===== src/rtl/printf_arb_pkg.sv =====
// printf_arb_pkg: shared defaults for the printf arbiter slice.
//   NREQ_DEF  - default number of requesters
//   DW_DEF    - default payload width in bits
//   SRC_W_DEF - source-index width for the default requester count
package printf_arb_pkg;

  localparam int unsigned NREQ_DEF  = 4;
  localparam int unsigned DW_DEF    = 128;
  localparam int unsigned SRC_W_DEF = $clog2(NREQ_DEF);

endpackage


===== src/rtl/printf_arb_slot.sv =====
// printf_arb_slot: single-entry holding slot for one requester.
// Ports:
//   CLK, nRST  - clock, synchronous active-low reset
//   enq_ena    - enqueue strobe (ignored while full)
//   enq_data   - payload to capture
//   gnt        - slot won arbitration; empties at the next edge
//   full       - slot holds a valid entry
//   data       - held payload
module printf_arb_slot
  import printf_arb_pkg::*;
#(
  parameter int unsigned DW = DW_DEF
) (
  input  logic          CLK,
  input  logic          nRST,
  input  logic          enq_ena,
  input  logic [DW-1:0] enq_data,
  input  logic          gnt,
  output logic          full,
  output logic [DW-1:0] data
);

  logic          full_q, full_d;
  logic [DW-1:0] data_q, data_d;

  // A full slot is never enqueued, so load and grant are mutually exclusive.
  always_comb begin
    full_d = full_q;
    data_d = data_q;
    if (enq_ena && !full_q) begin
      full_d = 1'b1;
      data_d = enq_data;
    end else if (gnt) begin
      full_d = 1'b0;
    end
  end

  always_ff @(posedge CLK) begin
    if (!nRST) begin
      full_q <= 1'b0;
      data_q <= '0;
    end else begin
      full_q <= full_d;
      data_q <= data_d;
    end
  end

  assign full = full_q;
  assign data = data_q;

endmodule


===== src/rtl/printf_arb.sv =====
// printf_arb: N-to-1 arbiter, one single-entry slot per requester feeding
// one registered output entry.
// Build option: PRINTF_ARB_RR_EN defined selects round-robin arbitration,
// otherwise fixed priority (lowest full index wins, no pointer register).
// Ports:
//   CLK, nRST       - clock, synchronous active-low reset
//   req_enq__ENA    - per-requester enqueue strobes
//   req_enq_v       - payloads, requester i at [i*DW +: DW]
//   req_enq__RDY    - per-requester ready (slot empty)
//   out_deq__ENA    - consumer dequeue strobe
//   out_deq__RDY    - output entry valid
//   out_first       - output payload
//   out_first__RDY  - same as out_deq__RDY
//   out_src         - requester index of the output entry
module printf_arb
  import printf_arb_pkg::*;
#(
  parameter int unsigned NREQ = NREQ_DEF,
  parameter int unsigned DW   = DW_DEF
) (
  input  logic                     CLK,
  input  logic                     nRST,
  input  logic [NREQ-1:0]          req_enq__ENA,
  input  logic [NREQ*DW-1:0]       req_enq_v,
  output logic [NREQ-1:0]          req_enq__RDY,
  input  logic                     out_deq__ENA,
  output logic                     out_deq__RDY,
  output logic [DW-1:0]            out_first,
  output logic                     out_first__RDY,
  output logic [$clog2(NREQ)-1:0]  out_src
);

  localparam int unsigned SRC_W = $clog2(NREQ);

  logic [NREQ-1:0]  slot_full;
  logic [DW-1:0]    slot_data [NREQ];
  logic [NREQ-1:0]  slot_gnt;

  logic             load;
  logic             gnt_vld;
  logic [SRC_W-1:0] gnt_idx;

  logic             out_full_q, out_full_d;
  logic [DW-1:0]    out_data_q, out_data_d;
  logic [SRC_W-1:0] out_src_q,  out_src_d;

`ifdef PRINTF_ARB_RR_EN
  logic [SRC_W-1:0] last_q, last_d;
`endif

  // Per-requester slots.
  for (genvar i = 0; i < NREQ; i++) begin : g_slot
    printf_arb_slot #(.DW(DW)) u_slot (
      .CLK      (CLK),
      .nRST     (nRST),
      .enq_ena  (req_enq__ENA[i]),
      .enq_data (req_enq_v[i*DW +: DW]),
      .gnt      (slot_gnt[i]),
      .full     (slot_full[i]),
      .data     (slot_data[i])
    );
  end

  // Output accepts a new entry when empty or being dequeued this cycle.
  assign load = !out_full_q || out_deq__ENA;

  // Grant selection depends only on slot occupancy and the pointer.
  always_comb begin
`ifdef PRINTF_ARB_RR_EN
    int unsigned      idx;
    logic [SRC_W-1:0] cand;
`endif
    gnt_vld = 1'b0;
    gnt_idx = '0;
`ifdef PRINTF_ARB_RR_EN
    idx  = 0;
    cand = '0;
    for (int unsigned k = 0; k < NREQ; k++) begin
      // Search begins just after the last winner, wrapping modulo NREQ.
      idx = 32'(last_q) + 32'd1 + k;
      if (idx >= NREQ) idx = idx - NREQ;
      cand = SRC_W'(idx);
      if (!gnt_vld && slot_full[cand]) begin
        gnt_vld = 1'b1;
        gnt_idx = cand;
      end
    end
`else
    for (int unsigned k = 0; k < NREQ; k++) begin
      if (!gnt_vld && slot_full[SRC_W'(k)]) begin
        gnt_vld = 1'b1;
        gnt_idx = SRC_W'(k);
      end
    end
`endif
  end

  // One-hot clear for the slot that moves into the output register.
  always_comb begin
    slot_gnt = '0;
    if (load && gnt_vld) slot_gnt[gnt_idx] = 1'b1;
  end

  // Output register next state; an empty search on a load empties the output.
  always_comb begin
    out_full_d = out_full_q;
    out_data_d = out_data_q;
    out_src_d  = out_src_q;
`ifdef PRINTF_ARB_RR_EN
    last_d     = last_q;
`endif
    if (load) begin
      out_full_d = gnt_vld;
      if (gnt_vld) begin
        out_data_d = slot_data[gnt_idx];
        out_src_d  = gnt_idx;
`ifdef PRINTF_ARB_RR_EN
        last_d     = gnt_idx;
`endif
      end
    end
  end

  always_ff @(posedge CLK) begin
    if (!nRST) begin
      out_full_q <= 1'b0;
      out_data_q <= '0;
      out_src_q  <= '0;
`ifdef PRINTF_ARB_RR_EN
      last_q     <= SRC_W'(NREQ - 1);
`endif
    end else begin
      out_full_q <= out_full_d;
      out_data_q <= out_data_d;
      out_src_q  <= out_src_d;
`ifdef PRINTF_ARB_RR_EN
      last_q     <= last_d;
`endif
    end
  end

  assign req_enq__RDY   = ~slot_full;
  assign out_deq__RDY   = out_full_q;
  assign out_first__RDY = out_full_q;
  assign out_first      = out_data_q;
  assign out_src        = out_src_q;

endmodule


===== config.mk =====
export PLATFORM = asap7
export DESIGN_NAME = printf_arb
export DESIGN_NICKNAME = d
export VERILOG_FILES = /design/src/rtl/printf_arb_pkg.sv /design/src/rtl/printf_arb_slot.sv /design/src/rtl/printf_arb.sv
export SDC_FILE = /design/constraint.sdc
export NUM_CORES = 2
export LEC_CHECK = 0
export BUFFER_PORTS_ARGS = -buffer_cell BUFx2_ASAP7_75t_R
export CORE_MARGIN = 3
export CORE_UTILIZATION = 40
export CORNER = BC
export DETAILED_ROUTE_END_ITERATION = 10
export PLACE_DENSITY = 0.67
export SYNTH_ARGS = -nofsm -noshare
export SYNTH_HDL_FRONTEND = slang
export SYNTH_SLANG_ARGS = --single-unit

===== constraint.sdc =====
# times in ps, capacitances in fF
create_clock -name CLK -period 195 [get_ports CLK]
set_clock_uncertainty 15 [all_clocks]
set_input_delay 39 -clock CLK [delete_from_list [all_inputs] [get_ports CLK]]
set_output_delay 39 -clock CLK [all_outputs]
set_load 2 [all_outputs]

Word-level counts from Yosys, hierarchy flattened
Index checks and enable logic that the tools add are counted.
W data, S select, Z words.
{"block": "totals", "mem_bits_ro": 0, "wordCells": 60, "register_bits": 647, "latch_bits": 0, "inputBits": 519, "n_memories": 0, "output_inout_bits": 136, "ram_bits": 0}
{"block": "classes", "n_div": 0, "mul": 0, "reduce_logical": 23, "n_eq_ne": 0, "shift": 0, "bitwise": 2, "mux": 21, "add_sub_neg": 0, "n_lt_le_gt_ge": 3}
{"cell": "$bmux W128 S2", "count": 1}
{"cell": "$mux W128", "count": 2}
{"cell": "$mux W1", "count": 14}
{"cell": "$logic_and A1 B1 Y1", "count": 9}
{"cell": "$logic_not A1 Y1", "count": 8}
{"cell": "$reduce_bool A2 Y1", "count": 4}
{"cell": "$mux W2", "count": 2}
{"cell": "$mux W4", "count": 1}
{"cell": "$not A4 Y4", "count": 1}
{"cell": "$ge A3 B3 Y1 const B", "count": 1}
{"cell": "$lt A2 B3 Y1 const B", "count": 1}
{"cell": "$not A2 Y3", "count": 1}
{"cell": "$demux W1 S2", "count": 1}
{"cell": "$ge A2 B1 Y1 const B", "count": 1}
{"cell": "$reduce_and A2 Y1", "count": 1}
{"cell": "$logic_or A1 B1 Y1", "count": 1}

Logic depth before layout (Yosys ltp)
{"block": "depth", "depth_word": 17, "ltp_mapped": 7, "depth_no_buf": 4}

Modules after synthesis
From an unflattened synthesis, not the netlist that was laid out.
{"block": "unflattened", "hier_cells": 4064, "hier_area_um2": 505.926}
{"mod": "printf_arb_slot", "area_each_um2": 92.554, "cells_each": 717, "instances": 4}
{"mod": "printf_arb", "area_each_um2": 135.711, "cells_each": 1196, "instances": 1}

Worst setup path before layout
No wires, ideal clock.
{"block": "synth_timing", "path_type": "reg2reg", "startpoint": "register g_slot[2].u_slot.full_q", "endpoint": "register out_data_q[116], in the netlist out_first[116]", "arrival_ps": 182.1, "setup_slack_ps": -12.2, "n_path_buf": 3, "stages_incl_launch_ff": 8, "path_cell_list": "DFFHQNx1 BUFx3 NAND2x2 OA21x2 BUFx6f BUFx6f OA211x2 AO33x2"}
{"block": "synth_via", "elab_chain_len": 9}
{"element": "start: declaration", "line_no": "printf_arb_slot.sv:23", "rtl": "logic full_q, full_d;"}
{"element": "start signal: assignment", "line_no": "printf_arb_slot.sv:43", "rtl": "full_q <= full_d;"}
{"element": "$logic_and A1 B1 Y1 (*)", "line_no": "printf_arb.sv:90", "rtl": "if (!gnt_vld && slot_full[SRC_W'(k)]) begin"}
{"element": "$mux W1", "line_no": "printf_arb.sv:90"}
{"element": "$logic_not A1 Y1", "line_no": "printf_arb.sv:90"}
{"element": "$logic_and A1 B1 Y1", "line_no": "printf_arb.sv:90"}
{"element": "$mux W2", "line_no": "printf_arb.sv:90"}
{"element": "$not A2 Y3 (not written as such)", "line_no": "printf_arb.sv:115", "rtl": "out_data_d = slot_data[gnt_idx];"}
{"element": "$bmux W128 S2", "line_no": "printf_arb.sv:115"}
{"element": "$mux W128 (not written as such) (2 in series)", "line_no": "printf_arb.sv:115"}
{"element": "end signal: assignment", "line_no": "printf_arb.sv:134", "rtl": "out_data_q <= out_data_d;"}
{"element": "end: declaration", "line_no": "printf_arb.sv:44", "rtl": "logic [DW-1:0] out_data_q, out_data_d;"}
Mark *: on every way between the ends. The rest lies on a longest branch, timed or not. The select of a mux whose other input is x is not followed.
A chain may end at the register's enable or synchronous reset.

Final worst setup path
{"block": "layout_timing", "startpoint": "register g_slot[2].u_slot.full_q", "endpoint": "register out_data_q[31], in the netlist out_first[31]"}
Same word-level chain as after synthesis.

==> key figures <==
Logic synthesis
  • #FFs+latches synth: 647
  • Gate Count Post-Synth: 3014
  • Ys async rst share: 0%
  • Predominant post-synthesis flop cell: DFFHQNx1
  • Synth Net Count: 3533
  • Mapped Area: 412.0 um^2
  • Area share of the largest cell type after synthesis: 45.79%
  • YS warnings: 1
  • Netlist cell types: 22
  • Top cells by area, synth: DFFHQNx1, OA211x2, NAND2x1
  • Cell taking the most area after synthesis: DFFHQNx1
  • Mean post-synth cell area: 0.1367 um^2
  • Sequential-to-total area share from yosys stat: 45.79%

Timing
  • Fin crit period: 243.5 ps
  • RSZ-0062 raised after global routing: true
  • Final Cycle Share: 124.9%
  • Setup violators final: 551
  • Hold Slack: 2.987 ps
  • Slew @ Worst Pin: 104.3 ps
  • Pins Over Slew Limit: 0
  • Fin worst setup slack: -48.47 ps
  • Final Hold Fails: 0
  • Slew HR: 67.40%
  • Final TNS setup: -11129 ps
  • Fmax: 4107 MHz

Drt
  • Mean routed wirelength per cell: 3.039 um
  • Pre-antenna DRT Iters: 5
  • Final WL: 17240 um
  • DRC Markers: 0
  • M4 routed WL: 2700 um
  • Routed Antenna Nets: 0
  • M2 wire length: 5057 um
  • Total number of vias: 42726
  • Vias per cell: 7.534
  • Length of routed M3 wiring: 8071 um
  • DRT iter0 DRCs: 1177

Pwr
  • Comb power frac: 30.4%
  • Sw Ratio: 28.49%
  • Net Sw Power: 4086 uW
  • Power Total: 14340 uW
  • Max IR drop VDD: 12.99 mV
  • Seq pwr share: 41.7%
  • Power per cell area: 22780 mW/mm^2
  • Cell Int Power: 10250 uW
  • Leakage: 0.4068 uW
  • Part of the power in the clock network: 27.9%

Min path
  • HP Start: req_enq_v[98]
  • Hold depth: 5
  • Hold path endpoint: g_slot[0].u_slot.data[98]
  • Hold crit path type: in2reg

Setup path
  • Slowest stage delay, CP: 48 ps
  • Worst setup EP type: flop
  • Worst reg-to-reg path cell count: 8
  • Crit Path Max Fanout: 36
  • Capturing point of the worst reg2reg path: out_first[31]
  • FF-to-FF Start: g_slot[2].u_slot.full
  • Crit path buffers/inverters: 5
  • Delay-heaviest family, CP: buffers and inverters
  • CP Launch Type: flop
  • Crit path cell chain: BUFx6f > BUFx3 > BUFx12f > INVx8 > BUFx12f > AND2x4 > OAI21x1 > AO33x2
  • Worst setup path startpoint: g_slot[2].u_slot.full
  • Slowest stage cell, crit path: DFFHQNx3
  • Worst EP arrival: 291 ps
  • R2R setup slack: -48 ps
  • WP data required: 243 ps
  • Worst setup path class: reg2reg
  • Cell mode on critical path: BUFx12f

Clock tree
  • Skew-Pair Late Insertion Delay: 76 ps
  • Num CTS Buffers: 36
  • Clk sinks: 647
  • CTS tree: done
  • Clock buffer depth: 3
  • Reg clk slew, reported paths: 19 ps
  • Clock root cell: BUFx8
  • CTS H-tree depth: 2

Floorplanning
  • IO Pins: 655
  • Die Area: 0.001451 mm^2
  • Core area: 0.001012 mm^2
  • Placement Rows: 117
  • Initial Util: 40.73%
  • DIE WIDTH: 38.09 um
  • Die H: 38.09 um

GRT
  • Vias in the first global route: 32427
  • First-pass GRT wire length: 20380 um
  • Grt total ovfl: 0
  • Tot GR Track Use: 11.42%
  • Largest net degree at the start of global routing: 45

Outcome
  • Status: finished, violations left
  • Failing checks: negative setup slack

Final layout
  • Layout cell share with drive strength beyond 1: 66.77%
  • Inserted Diodes: 0
  • Most frequent cells in the layout: BUFx2, DFFHQNx1, OA211x2, NAND2x1, INVx1
  • Finished Cell Area: 629.5 um^2
  • Commonest non-fill, non-tap cell in the layout: BUFx2
  • Fillers: 4088
  • Final Net Count: 5872
  • Area growth syn-to-layout: 52.79%

Placed design
  • I/O Buffers: 654
  • Post-Place Worst Slack: -27.70 ps
  • Routability cong.: 0.5884
  • Post-Place Cell Area: 473.9 um^2
  • DPL Wire Length: 10680 um

Run
  • Max Cap Violations: 0
-- power groups by stage --
stage | logic (uW) | clock network, uW | registers, uW
floorplan | 2210 | 0 | 6070
global placement | 3100 | 0 | 6100
detailed placement | 3120 | 0 | 6100
CTS | 3750 | 4000 | 5960
global route | 4490 | 4120 | 5990
finish | 4360 | 4000 | 5970
-- per-stage QoR --
stage	instances	utilization (%)
2_1_floorplan	3014	-
3_3_place_gp	3893	46.85
3_5_place_dp	3893	46.85
4_1_cts	4803	55.41
5_1_grt	5671	62.23
6_report	5671	62.23
-- area by class of cell --
| type | count | area, um^2 | share of cell area (%) |
|---|---|---|---|
| Inverter | 263 | 11.78 | 1.871 |
| Clock buffer | 59 | 15.02 | 2.386 |
| Sequential cell | 647 | 188.7 | 29.98 |
| Multi-Input combinational cell | 1792 | 190.1 | 30.20 |
| Clock inverter | 4 | 0.5832 | 0.09265 |
| Tap cell | 293 | 8.544 | 1.357 |
| Timing Repair Buffer | 2613 | 214.7 | 34.11 |
-- worst reg2reg max path: stages (launching register included) --
cell      delay, ps
DFFHQNx3         48
BUFx6f           15
BUFx3            14
BUFx12f          14
INVx8            14
BUFx12f          19
AND2x4           62
OAI21x1          11
AO33x2           23
-- state kept, by name (all words and copies together) (netlist names) --
name	flops
g_slot.u_slot.full	4
out_first	128
out_deq__RDY	1
out_src	2
g_slot.u_slot.data	512
-- cell families (layout without fill, tap and decap cells) --
family / count (synthesis) / after routing / synth area share [%]
compound gates: 939 / 939 / 27.55
simple gates: 852 / 853 / 18.12
flops: 647 / 647 / 45.79
buf+inv: 576 / 2939 / 8.536
-- repair_timing --
action,in CTS,in global routing
hold endpoints to repair,518,512
cloned,17,14
hold buffers,802,832
setup endpoints to repair,334,754
pin swaps,7,54
setup buffers,28,23
gates resized for setup,227,94
-- Yosys cell counts, drive strengths merged, types with 2 or more instances --
cell and count:
AOI22 29, NOR2 2, AO32 29, OAI21 101, AO22 29, DFFHQN 647
AND2 130, OA211 642, OA21 4, AO21 4, AOI21 2, AO33 99
AND3 99, NAND2 618, BUF 313, INV 263
-- how the worst max path moves through the flow --
stage	to	slack (ps)	cells after the start
3_3_place_gp	out_first[3]	-28	7
4_1_cts	req_enq__RDY[2]	-43	4
3_5_place_dp	out_first[127]	-28	7
2_1_floorplan	out_first[29]	-11	7
6_report	out_first[31]	-48	8
5_1_grt	out_first[10]	-47	10
-- per-layer routing --
metal  up-vias  share of wire [%]  track usage, %
M1       15264                  -               -
M2       22364                 29           24.70
M3        4249                 47           21.24
M4         837                 16           5.178
M5          10                8.1           5.120
M6           2             0.0058               0
M7           -              0.023               0
Note: power is estimated with default switching activity, not from simulation.
